<file path="src/rtl/fft4_frame_loader.sv">
// Collects a stream of 4-bit samples into 4-sample frames and hands each
// complete frame to the FFT stage in parallel on x_0..x_3.
//   clk, rst          : clock, synchronous active-high reset
//   in_data/in_valid  : sample stream, in_sof marks sample x_0 of a frame
//   in_ready          : loader can accept a sample this cycle
//   x_0..x_3/out_valid: registered parallel frame, taken when out_ready=1
//   frame_cnt         : frames handed off (wraps at 256)
//   frame_drop        : one-cycle pulse when a partial frame is discarded
module fft4_frame_loader (
  input  logic       clk,
  input  logic       rst,
  input  logic [3:0] in_data,
  input  logic       in_valid,
  input  logic       in_sof,
  output logic       in_ready,
  output logic [3:0] x_0,
  output logic [3:0] x_1,
  output logic [3:0] x_2,
  output logic [3:0] x_3,
  output logic       out_valid,
  input  logic       out_ready,
  output logic [7:0] frame_cnt,
  output logic       frame_drop
);

  typedef enum logic {
    FILL = 1'b0,
    FULL = 1'b1
  } state_t;

  state_t     r_state;
  logic [1:0] r_fill_cnt;
  logic [3:0] r_sh [4];

  logic w_accept;
  logic w_free;
  logic w_hs;

  assign in_ready = (r_state == FILL);
  assign w_accept = in_valid && (r_state == FILL);
  assign w_hs     = out_valid && out_ready;
  assign w_free   = !out_valid || out_ready;

  always_ff @(posedge clk) begin
    if (rst) begin
      r_state    <= FILL;
      r_fill_cnt <= '0;
      for (int unsigned i = 0; i < 4; i++) begin
        r_sh[i] <= '0;
      end
      x_0        <= '0;
      x_1        <= '0;
      x_2        <= '0;
      x_3        <= '0;
      out_valid  <= 1'b0;
      frame_cnt  <= '0;
      frame_drop <= 1'b0;
    end else begin
      frame_drop <= 1'b0;
      if (w_hs) begin
        frame_cnt <= frame_cnt + 8'd1;
        out_valid <= 1'b0;
      end
      case (r_state)
        FILL: begin
          if (w_accept) begin
            if (in_sof) begin
              // A new start-of-frame always restarts at slot 0.
              r_sh[0]    <= in_data;
              r_fill_cnt <= 2'd1;
              frame_drop <= (r_fill_cnt != 2'd0);
            end else if (r_fill_cnt == 2'd3) begin
              if (w_free) begin
                // Last sample bypasses the shadow so latency is one cycle.
                x_0       <= r_sh[0];
                x_1       <= r_sh[1];
                x_2       <= r_sh[2];
                x_3       <= in_data;
                out_valid <= 1'b1;
              end else begin
                r_sh[3] <= in_data;
                r_state <= FULL;
              end
              r_fill_cnt <= '0;
            end else begin
              r_sh[r_fill_cnt] <= in_data;
              r_fill_cnt       <= r_fill_cnt + 2'd1;
            end
          end
        end
        FULL: begin
          if (w_hs) begin
            x_0        <= r_sh[0];
            x_1        <= r_sh[1];
            x_2        <= r_sh[2];
            x_3        <= r_sh[3];
            out_valid  <= 1'b1;
            r_state    <= FILL;
            r_fill_cnt <= '0;
          end
        end
        default: r_state <= FILL;
      endcase
    end
  end

endmodule

</file>
<file path="config.mk">
export PLATFORM = ihp-sg13g2
export DESIGN_NAME = fft4_frame_loader
export DESIGN_NICKNAME = d
export VERILOG_FILES = /design/src/rtl/fft4_frame_loader.sv
export SDC_FILE = /design/constraint.sdc
export NUM_CORES = 1
export LEC_CHECK = 0
export ABC_AREA = 1
export BUFFER_PORTS_ARGS = -buffer_cell sg13g2_buf_4
export CORE_MARGIN = 24
export CORE_UTILIZATION = 50
export DETAILED_ROUTE_END_ITERATION = 10
export HOLD_SLACK_MARGIN = 0.02
export PLACE_DENSITY_LB_ADDON = 0.25
export SLEW_MARGIN = 20
export SYNTH_ARGS = -nofsm -noshare
export SYNTH_HDL_FRONTEND = slang
export SYNTH_SLANG_ARGS = --single-unit
</file>
<file path="constraint.sdc">
create_clock -name clk -period 2.96 [get_ports clk]
set_input_delay 0 -clock clk [delete_from_list [all_inputs] [get_ports clk]]
set_output_delay 0 -clock clk [all_outputs]
set_load 0.01 [all_outputs]
</file>
# Word-level counts from Yosys, hierarchy flattened
# Memories as Yosys holds them, arrays and structs flattened.
# Cells that the tools add are included.
# word_totals
in_bits	9
output_inout_bits	27
ram_bits	16
reg_bits	29
mem_count	1
# memory_table
memory	depth	word_bits	rd	rd_clocked_by_memory_dff	wr	line_no	rtl
r_sh	4	4	4	0	4	33	logic [3:0] r_sh [4];
# classes
n_mux	63
n_bitwise	5
reduce_logical	9
add_sub_neg	2
eq_ne	6
# op_table
op	count
$mux W4	23
$pmux W4 S2	4
$mux W1	28
$mux W2	5
$add A8 B1 Y8 const B	1
$ne A2 B1 Y1 const B	4
$reduce_or A4 Y1	2
$reduce_and A5 Y1	1
$pmux W1 S2	2
$pmux W2 S2	1
$not A1 Y1	3
$add A2 B1 Y2 const B	1
$eq A2 B2 Y1 const B	1
$logic_and A1 B1 Y1	2
$ne A2 B2 Y1 const B	1
$or A1 B1 Y1	2
$reduce_and A2 Y1	1
$reduce_bool A2 Y1	1
$logic_not A1 Y1	1
$logic_or A1 B1 Y1	1

# Logic depth before layout (Yosys ltp)
# Gate-level depths: netlist of the first run.
# depth
depth_word	10
mapped_depth	10
depth_no_buf	8

# Least setup slack after synthesis of the first run
# No wires, ideal clock.
# synth_timing
kind	reg2reg
startpoint	reg r_fill_cnt[0]
endpoint	reg x_0[1]
n_path_buf	2
stages_incl_launch_ff	11
period_less_slack_ns	0.981
arrival_ns	0.854
setup_ns	0.127
path_slack_ns	1.979
cell_sequence	dfrbpq_1 > inv_4 > nor2_2 > nand2_2 > inv_2 > nand3b_1 > buf_4 > nand2_2 > buf_8 > nand2_2 > a21oi_2
# synth_via
elab_chain_cells	3
# synth_rtl
item	line_no	rtl
from (decl)	32	logic [1:0] r_fill_cnt;
from (signal assigned)	87	r_fill_cnt <= r_fill_cnt + 2'd1;
$eq A2 B2 Y1	72	end else if (r_fill_cnt == 2'd3) begin
$ne A2 B1 Y1 (no source line)	-	
$reduce_and A5 Y1 (no source line)	-	
to (signal assigned)	75	x_0 <= r_sh[0];
to (signal assigned)	93	x_0 <= r_sh[0];
to (decl)	16	output logic [3:0] x_0,
# No other way between the ends.
# A chain may end at the register's enable or synchronous reset.

# Worst setup path after layout of the first run
# layout_timing
startpoint	reg r_fill_cnt[0]
endpoint	reg x_2[0]
# layout_via
elab_chain_cells	3
# layout_rtl
item	line_no	rtl
$eq A2 B2 Y1	72	
$ne A2 B1 Y1 (no source line)	-	
$reduce_and A5 Y1 (no source line)	-	
to (signal assigned)	77	x_2 <= r_sh[2];
to (signal assigned)	95	x_2 <= r_sh[2];
to (decl)	18	output logic [3:0] x_2,
# No other way between the ends.

==> results of run 1 <==
## worst max-delay path by stage
stage,start,to,cells past startpoint
2_1_floorplan,r_fill_cnt[0]$_SDFFE_PP0P_,x_0[1]$_SDFFE_PP0P_,10
3_3_place_gp,r_fill_cnt[0]$_SDFFE_PP0P_,x_3[1]$_SDFFE_PP0P_,9
3_5_place_dp,r_fill_cnt[0]$_SDFFE_PP0P_,x_0[1]$_SDFFE_PP0P_,9
4_1_cts,r_fill_cnt[0]$_SDFFE_PP0P_,x_2[0]$_SDFFE_PP0P_,9
5_1_grt,out_valid$_SDFF_PP0_,x_2[0]$_SDFFE_PP0P_,7
6_report,r_fill_cnt[0]$_SDFFE_PP0P_,x_2[0]$_SDFFE_PP0P_,9
## cell usage after synthesis (2+ instances only)
cell type / instances / area share (%)
a21o_1: 2 / 0.65
a21oi_1: 14 / 3.3
a21oi_2: 10 / 3.7
buf_1: 4 / 0.74
buf_4: 2 / 0.74
dfrbpq_1: 45 / 57
inv_1: 30 / 4.2
inv_2: 3 / 0.56
nand2_1: 31 / 5.8
nand2_2: 14 / 3.9
nand2b_1: 5 / 1.2
nand3_1: 22 / 5.1
nor2_1: 12 / 2.2
nor2_2: 7 / 2.0
nor2b_1: 4 / 0.93
nor3_1: 6 / 1.4
o21ai_1: 21 / 4.9
## metal layers
metal | vias up | global-route usage, % | routed length, microns
Metal4 | 2 | 0 | 58
Metal3 | 17 | 8.74 | 3020
Metal5 | - | 0 | 2
Metal2 | 747 | 13.6 | 3630
Metal1 | 946 | - | -
## critical path, stage by stage (launching register included)
cell and delay (ps):
dfrbpq_1 250, inv_4 50, nor2_2 70, nand2_2 60
inv_2 40, nand3b_1 150, buf_1 170, buf_1 160
nand3_1 90, a21oi_2 60
## flip-flops by register name, summed over array words and instances (netlist names)
register    flops
frame_cnt       8
r_fill_cnt      2
r_state         1
x_1             4
x_3             4
x_0             4
frame_drop      1
x_2             4
out_valid       1
r_sh           16
## cells by family (layout without fill, tap and decap cells)
family / Yosys count / count (layout)
AND/OR/NAND/NOR: 104 / 104
AO/OA/AOI/OAI: 47 / 47
flip-flops: 45 / 45
buffers and inverters: 42 / 93
other: 1 / 45
## final cells by class
type | instances | area, sq um
Timing Repair Buffer | 47 | 613
Clock buffer | 9 | 131
Inverter | 34 | 196
Sequential cell | 45 | 2200
Tie cell | 45 | 327
Clock inverter | 3 | 16.3
Multi-Input combinational cell | 151 | 1400
Fill cell | 376 | 2420
## power by group through the flow
stage | clock [mW] | sequential, mW | combinational [mW]
after floorplan | 0 | 0.845 | 0.0267
after global placement | 0 | 0.845 | 0.0388
after detailed placement | 0 | 0.845 | 0.0395
after CTS | 0.257 | 0.834 | 0.0415
after global routing | 0.279 | 0.834 | 0.0482
final | 0.247 | 0.835 | 0.0422
## through the flow
step,cell area [sq um],std cells,power [mW]
after floorplan,4220,283,0.871
after global placement,4710,320,0.884
after detailed placement,4710,320,0.885
after CTS,4890,334,1.13
after global routing,4890,334,1.16
final,4890,334,1.12
==> flow_metrics.env, run 1 <==
export IMPL_status="completed"
export IMPL_slew_viol_final=0
export IMPL_clk_latency_ps=230
export IMPL_peakVddDrop_mv=1.54
export IMPL_reg2reg_slack_ps=1730
export IMPL_drive_above_1_share_pct=24.0
export IMPL_synthDistinctLibCells=24
export IMPL_routed_wl_mm=6.71
export IMPL_wl_per_cell_microns=20.1
export IMPL_max_freq_mhz=816
export IMPL_min_from="out_ready"
export IMPL_drtPass1Iterations=4
export IMPL_pwr_share_comb_pct=3.8
export IMPL_fin_tns_setup_ps=0
export IMPL_syn_instance_count=239
export IMPL_cts_sinks=45
export IMPL_holdWs_ps=30.8
export IMPL_critPathKind="reg2reg"
export IMPL_syn_area_per_cell_sq_um=16.3
export IMPL_io_pins=36
export IMPL_n_tap_cell=0
export IMPL_cts_htree_levels=3
export IMPL_ys_seq_area_share_pct=56.5
export IMPL_antenna_left=0
export IMPL_globalplace_congestion=0.472
export IMPL_path_clk_slew_ps=50
export IMPL_cts_tree="built"
export IMPL_power_frac_clock_pct=22.0
export IMPL_antenna_found_initial=0
export IMPL_antenna_cells=0
export IMPL_setup_viol=0
export IMPL_fin_crit_ps=1230
export IMPL_overflow=0
export IMPL_grt_max_degree=9
export IMPL_synth_mux_area_share_pct=0
export IMPL_cts_max_path_buffers=2
export IMPL_powerDensity_nw_per_um2=230
export IMPL_rsz0062_at_grt="false"
export IMPL_synth_compound_area_share_pct=12.5
export IMPL_dpl_hpwl_mm=5.37
export IMPL_grt_pass1_wl_mm=10.9
export IMPL_fin_crit_sh_pct=41.4
export IMPL_coreArea_sq_um=7300
export IMPL_viasPerCell=5.13
export IMPL_drv_fanout=0
export IMPL_ys_ff_latch=45
export IMPL_hold_depth=3
export IMPL_reg2reg_to="x_2[0]$_SDFFE_PP0P_"
export IMPL_netSwitchingFraction_pct=14.6
export IMPL_worstPathMaxFanout=8
export IMPL_final_nets=342
export IMPL_chipWidth_microns=136
export IMPL_finClkSkew_ps=5.95
export IMPL_grt_usage_pct=5.45
export IMPL_worstMarginPinSlew_ps=324
export IMPL_grt_pass1_vias=1802
export IMPL_p_int_uw=960
export IMPL_p_seq_share_pct=74.2
export IMPL_vias=1712
export IMPL_max_slew_margin_pct=87.1
export IMPL_drt_iter0_markers=84
export IMPL_required_ps=3060
export IMPL_setup_worst_path_end_class="register"
export IMPL_finalHoldViolations=0
export IMPL_floorplan_initialDensity_pct=53.4
export IMPL_postLayoutCoreUtil_pct=66.9
export IMPL_timing_rr_start="r_fill_cnt[0]$_SDFFE_PP0P_"
export IMPL_synthesis_area_sq_um=3900
export IMPL_yosysWarnings=1
export IMPL_arrival_ps=1330
export IMPL_final_cell_mix="45 x dfrbpq_1, 45 x tiehi, 44 x buf_4, 33 x inv_1, 31 x nand2_1"
export IMPL_synth_xor_area_share_pct=0
export IMPL_cts_hold_buf=2
export IMPL_core_rowCount=22
export IMPL_numPortBuffers=35
export IMPL_max_cap_violations=0
export IMPL_drcViolationCount=0
export IMPL_r2r_cells=9
export IMPL_die_h_microns=136
export IMPL_pre_cts_slack_ps=1750
export IMPL_die_area_sq_um=18600
export IMPL_power_leakage_nw=176
export IMPL_synth_ff_type="dfrbpq_1"
export IMPL_worst_slack_ps=1730
export IMPL_start_kind="register"
export IMPL_yosys_area_share_simple_pct=23.4
export IMPL_area_growth_syn_to_layout_pct=25.4
export IMPL_cts_repair_resized=0
export IMPL_postCtsSetupRepairBufs=0
export IMPL_synth_comb_area_leader="simple AND/OR/NAND/NOR gates"
export IMPL_hold_path_class="in2reg"
export IMPL_root_buffer="buf_4"
export IMPL_whs_endpoint="out_valid$_SDFF_PP0_"
export IMPL_numCtsBuffers=9
export IMPL_p_switching_uw=164
Power figures use the tool's default switching activity.
==> run 2, diff against run 1 <==
==> constraint.sdc (replaced) <==
create_clock -name clk -period 1.15 [get_ports clk]
set_input_delay 0 -clock clk [delete_from_list [all_inputs] [get_ports clk]]
set_output_delay 0 -clock clk [all_outputs]
set_load 0.01 [all_outputs]
==> run 2 against run 1 <==
Effect of this change: first-iteration DRC count grew 48%; sequential cell count is the same; critical path depth grew 1; cell area grew 3.0%; non-clock buffer count grew 13; critical endpoint is now x_3[0]$_SDFFE_PP0P_; sequential share of layout area shrank 1.2 points; die area is the same; register-to-register slack lost 1700 ps; sequential power grew to 2.6 times the previous value.
==> flow_metrics.env, run 2 (synthesis gave the netlist of run 1 again) <==
export IMPL_power_frac_clock_pct=22.0
export IMPL_routed_wl_mm=6.76
export IMPL_root_buffer="buf_4"
export IMPL_overflow=0
export IMPL_viasPerCell=5.06
export IMPL_area_growth_syn_to_layout_pct=29.1
export IMPL_clk_latency_ps=240
export IMPL_p_switching_uw=427
export IMPL_n_tap_cell=0
export IMPL_max_slew_margin_pct=89.6
export IMPL_antenna_found_initial=0
export IMPL_netSwitchingFraction_pct=14.7
export IMPL_power_leakage_nw=166
export IMPL_fin_crit_sh_pct=95.8
export IMPL_final_cell_mix="45 x tiehi, 44 x buf_4, 43 x dfrbpq_1, 33 x inv_1, 29 x nand2_1"
export IMPL_hold_path_class="in2reg"
export IMPL_required_ps=1250
export IMPL_n_fill_cell=385
export IMPL_drive_above_1_share_pct=25.6
export IMPL_pwr_share_comb_pct=3.9
export IMPL_chipWidth_microns=136
export IMPL_setup_worst_path_end_class="register"
export IMPL_max_cap_violations=0
export IMPL_wl_per_cell_microns=19.5
export IMPL_path_clk_slew_ps=50
export IMPL_max_freq_mhz=907
export IMPL_antenna_left=0
export IMPL_rsz0062_at_grt="true"
export IMPL_grt_metal3_usage_pct=8.95
export IMPL_floorplan_initialDensity_pct=53.4
export IMPL_powerDensity_nw_per_um2=576
export IMPL_fin_crit_ps=1100
export IMPL_worstPathMaxFanout=8
export IMPL_grt_usage_pct=5.24
export IMPL_start_kind="register"
export IMPL_dpl_hpwl_mm=5.35
export IMPL_grt_busiest_layer="Metal2"
export IMPL_finalHoldViolations=0
export IMPL_critPathKind="reg2reg"
export IMPL_numCtsBuffers=9
export IMPL_drv_fanout=0
export IMPL_core_rowCount=22
export IMPL_fin_tns_setup_ps=0
export IMPL_slew_viol_final=0
export IMPL_grt_use_metal2_pct=12.4
export IMPL_grtUsagemetal4_pct=0
export IMPL_final_common_cell="tiehi"
export IMPL_globalplace_congestion=0.471
export IMPL_largest_reg_flops=16
export IMPL_drt_iter0_markers=124
export IMPL_setup_viol=0
export IMPL_arrival_ps=1200
export IMPL_cts_tree="built"
export IMPL_coreArea_sq_um=7300
export IMPL_cts_htree_levels=3
export IMPL_finClkSkew_ps=10.4
export IMPL_numPortBuffers=35
export IMPL_drtPass1Iterations=4
export IMPL_ff_latch_area_sq_um=2210
export IMPL_p_int_mw=2.47
export IMPL_final_nets=355
export IMPL_status="completed"
export IMPL_antenna_cells=0
export IMPL_regMostFlops="r_sh"
export IMPL_top_regs="r_sh x16, frame_cnt x8"
export IMPL_die_h_microns=136
export IMPL_p_seq_share_pct=74.1
export IMPL_multi_input_area_sq_um=1410
export IMPL_vias=1755
export IMPL_grt_pass1_wl_mm=10.6
export IMPL_io_pins=36
export IMPL_drcViolationCount=0
export IMPL_grt_pass1_vias=1807
export IMPL_postLayoutCoreUtil_pct=68.9
export IMPL_worstMarginPinSlew_ps=262
export IMPL_die_area_sq_um=18600
export IMPL_cts_sinks=45
export IMPL_grt_max_degree=9
export IMPL_cts_max_path_buffers=2
export IMPL_peakVddDrop_mv=5.99
run 2: what timing repair did:
item	4_1_cts	5_1_grt
setup endpoints to repair	0	15
hold endpoints to repair	5	0
setup buffers	0	9
hold buffers	2	0
gates resized for setup	0	6
run 2: path summary, 6_finish.rpt:
path | from | end | slack, ps | cells past startpoint
max | r_fill_cnt[0]$_SDFFE_PP0P_ | x_3[0]$_SDFFE_PP0P_ | 50 | 10
min | out_ready | out_valid$_SDFF_PP0_ | 30 | 3
min reg2reg | r_sh[2][1]$_SDFFCE_PN0P_ | x_2[1]$_SDFFE_PP0P_ | 300 | 2
max reg2reg | r_fill_cnt[0]$_SDFFE_PP0P_ | x_3[0]$_SDFFE_PP0P_ | 50 | 10
run 2: critical path, stage by stage, from the launching register on:
cell and delay [ps]:
dfrbpq_2 220, inv_4 30, nor2_2 70, nand2_2 60, inv_2 30, nand3b_1 140
buf_1 110, nand2_2 60, buf_8 100, nand2b_1 60, a21oi_1 70
run 2: layout make-up:
| cell class | count | share of cell area (%) |
|---|---|---|
| tie cells | 45 | 6.49 |
| inverters | 34 | 3.89 |
| clock buffers | 9 | 2.60 |
| multi-input cells | 151 | 28.0 |
| repair buffers | 60 | 14.8 |
| flip-flops and latches | 45 | 43.9 |
| clock inverters | 3 | 0.324 |
run 2: power groups by stage:
stage / Combinational, mW / Sequential (mW) / Clock [mW]
floorplan: 0.0688 / 2.17 / 0
global placement: 0.102 / 2.18 / 0
detailed placement: 0.103 / 2.18 / 0
global route: 0.129 / 2.15 / 0.719
CTS: 0.108 / 2.15 / 0.656
finish: 0.114 / 2.15 / 0.639
run 2: per-stage QoR:
step           setup slack [ps]  hold WS [ps]  instances  power, mW  cell area, sq um
2_1_floorplan               169          87.4        283       2.24              4220
3_3_place_gp               49.9           164        324       2.28              4770
3_5_place_dp               19.8           162        324       2.28              4770
4_1_cts                    4.97          23.5        338       2.91              4950
5_1_grt                   -25.1          32.6        347       2.99              5030
6_report                   48.0          34.0        347       2.90              5030
run 2: per-layer routing:
metal   vias to the layer above  routed length, microns
Metal5                        -                       0
Metal2                      758                    3600
Metal4                        0                      81
Metal3                       22                    3080
Metal1                      975                       -
==> run 3, diff against run 2 <==
--- a/config.mk
+++ b/config.mk
@@ -5,7 +5,6 @@
 export SDC_FILE = /design/constraint.sdc
 export NUM_CORES = 1
 export LEC_CHECK = 0
-export ABC_AREA = 1
 export BUFFER_PORTS_ARGS = -buffer_cell sg13g2_buf_4
 export CORE_MARGIN = 24
 export CORE_UTILIZATION = 50
==> run 3 against run 2 <==
Effect of this change: sequential share of layout area up 0.055 points; worst hold slack better by 13 ps; combinational power increased by 18%; area after synthesis is 2.5% higher; via count down 13%; global-route usage is 0.32 points lower; largest cell class unchanged; utilization down 4.2 points; sequential power hardly changed; critical endpoint is now x_3[3]$_SDFFE_PP0P_; power increased by 0.28%; sequential cell count did not move; clock skew is 6.7 ps lower.
==> flow_metrics.env, run 3 <==
export IMPL_clk_latency_ps=230
export IMPL_cp_depth=5
export IMPL_largest_reg_flops=16
export IMPL_wl_per_cell_microns=21.4
export IMPL_regMostFlops="r_sh"
export IMPL_floorplan_initialDensity_pct=51.5
export IMPL_max_cap_violations=0
export IMPL_drive_above_1_share_pct=17.7
export IMPL_antenna_found_initial=0
export IMPL_cts_tree="built"
export IMPL_viasPerCell=5.10
export IMPL_max_freq_mhz=951
export IMPL_crit_path_cell_trace="nand3b_1, o21ai_1, and2_1, buf_2, mux2_1"
export IMPL_arrival_ps=1170
export IMPL_timing_rr_start="r_fill_cnt[1]$_SDFFE_PP0P_"
export IMPL_yosysWarnings=1
export IMPL_n_fill_cell=392
export IMPL_drv_fanout=0
export IMPL_synth_area_leaders="dfrbpq_1 55%, mux2_1 13%, nor2b_1 6.6%"
export IMPL_grt_usage_pct=4.92
export IMPL_power_leakage_nw=199
export IMPL_finClkSkew_ps=3.74
export IMPL_slowest_stage="dfrbpq_1"
export IMPL_io_pins=36
export IMPL_reg2reg_to="x_3[3]$_SDFFE_PP0P_"
export IMPL_holdWs_ps=46.8
export IMPL_cts_htree_levels=3
export IMPL_die_h_microns=137
export IMPL_synthDistinctLibCells=29
export IMPL_rsz0062_at_grt="false"
export IMPL_coreArea_sq_um=7760
export IMPL_powerDensity_nw_per_um2=580
export IMPL_synth_top_cell_area_share_pct=55.2
export IMPL_fin_crit_sh_pct=91.5
export IMPL_synth_ff_type="dfrbpq_1"
export IMPL_setup_worst_path_end_class="register"
export IMPL_numPortBuffers=35
export IMPL_path_clk_slew_ps=40
export IMPL_hold_depth=4
export IMPL_syn_area_per_cell_sq_um=20.3
export IMPL_grt_pass1_wl_mm=10.3
export IMPL_peakVddDrop_mv=4.20
export IMPL_cpPeakStageDelay_ps=240
export IMPL_hold_path_class="in2reg"
export IMPL_finalHoldViolations=0
export IMPL_setup_viol=0
export IMPL_whs_endpoint="out_valid$_SDFF_PP0_"
export IMPL_area_growth_syn_to_layout_pct=25.6
export IMPL_ys_seq_area_share_pct=55.2
export IMPL_cts_sinks=45
export IMPL_chipWidth_microns=137
export IMPL_n_tap_cell=0
export IMPL_routed_wl_mm=6.40
export IMPL_slew_viol_final=0
export IMPL_cp_num_buf_inv=1
export IMPL_grt_max_degree=9
export IMPL_start_kind="register"
export IMPL_antenna_cells=0
export IMPL_die_area_sq_um=18900
export IMPL_design_area_sq_um=5020
export IMPL_worstPathMaxFanout=5
export IMPL_reg2reg_slack_ps=100
export IMPL_numCtsBuffers=9
export IMPL_vias=1526
export IMPL_final_cell_mix="45 x dfrbpq_1, 45 x tiehi, 44 x buf_4, 29 x nor2b_1, 29 x mux2_1"
export IMPL_fin_crit_ps=1050
export IMPL_syn_instance_count=197
export IMPL_fin_tns_setup_ps=0
export IMPL_final_nets=307
export IMPL_drcViolationCount=0
export IMPL_synthesis_area_sq_um=4000
export IMPL_r2r_cells=5
export IMPL_antenna_left=0
export IMPL_synthTopCellsByCount="45 x dfrbpq_1, 29 x mux2_1, 29 x nor2b_1, 14 x nand2_1, 12 x nor2_1"
export IMPL_dpl_hpwl_mm=5.00
export IMPL_grt_pass1_vias=1639
export IMPL_overflow=0
export IMPL_root_buffer="buf_4"
export IMPL_synth_top_area_cell="dfrbpq_1"
export IMPL_cp_top_family="simple AND/OR/NAND/NOR gates"
export IMPL_placed_area_sq_um=4770
export IMPL_core_rowCount=23
export IMPL_status="completed"
export IMPL_max_slew_margin_pct=92.4
export IMPL_ys_ff_latch=45
export IMPL_required_ps=1260
export IMPL_top_regs="r_sh x16, frame_cnt x8"
export IMPL_min_from="out_ready"
export IMPL_drt_iter0_markers=50
export IMPL_cts_max_path_buffers=2
export IMPL_critPathKind="reg2reg"
export IMPL_yosysMostFrequentCell="dfrbpq_1"
export IMPL_globalplace_congestion=0.495
export IMPL_drtPass1Iterations=4
export IMPL_worstMarginPinSlew_ps=190
run 3: stage by stage:
stage                     std cells  power (mW)  worst slack, ps  util, %
after detailed placement        281        2.30             63.7     61.5
after global placement          281        2.29             89.4     61.5
after floorplan                 241        2.25             85.7        -
after global routing            299        3.02             14.7     64.7
after CTS                       299        2.93             53.9     64.6
final                           299        2.91             98.2     64.7
run 3: metal layers:
metal / part of all wire (%) / GRT usage [%] / wire (microns)
Metal2: 53 / 12.4 / 3400
Metal3: 45 / 7.77 / 2890
Metal4: 1.6 / 0 / 105
Metal5: 0 / 0 / 0
run 3: cell families (layout without fill, tap and decap cells):
logic type	count (synthesis)	count (layout)	synth area share, %
AND/OR/NAND/NOR	87	87	20.7
flip-flops	45	45	55.2
multiplexers	29	29	13.2
AO/OA/AOI/OAI	14	14	3.31
buffers and inverters	13	71	4.58
XOR/XNOR	8	8	2.91
other	1	45	0.182
run 3: layout make-up:
type | instances | area (sq um) | area share, %
Inverter | 3 | 16.3 | 0.325
Sequential cell | 45 | 2200 | 43.9
Multi-Input combinational cell | 138 | 1600 | 31.9
Clock inverter | 3 | 16.3 | 0.325
Timing Repair Buffer | 56 | 722 | 14.4
Clock buffer | 9 | 131 | 2.60
Tie cell | 45 | 327 | 6.51
run 3: worst max-delay path by stage:
stage,start,endpoint
floorplan,r_state$_SDFF_PP0_,x_3[0]$_SDFFE_PP0P_
global placement,r_fill_cnt[1]$_SDFFE_PP0P_,x_0[1]$_SDFFE_PP0P_
detailed placement,r_fill_cnt[1]$_SDFFE_PP0P_,x_0[2]$_SDFFE_PP0P_
CTS,r_fill_cnt[1]$_SDFFE_PP0P_,x_0[2]$_SDFFE_PP0P_
global route,r_fill_cnt[1]$_SDFFE_PP0P_,x_3[3]$_SDFFE_PP0P_
finish,r_fill_cnt[1]$_SDFFE_PP0P_,x_3[3]$_SDFFE_PP0P_
run 3: worst min-delay path, stage by stage:
cell and delay [ps]:
buf_4 70, nand2_1 50, a21oi_1 90, nor2_1 40
run 3: power breakdown:
| group | internal, mW | switching, mW |
|---|---|---|
| Sequential | 2.14 | 0.00921 |
| Clock | 0.295 | 0.330 |
| Combinational | 0.0619 | 0.0722 |
run 3: what timing repair did:
action / CTS / global route
hold buffers: 6 / 0
gates resized for setup: 0 / 2
endpoints found under the hold margin: 5 / 0
endpoints found under the setup margin: 0 / 11
setup buffers: 0 / 0
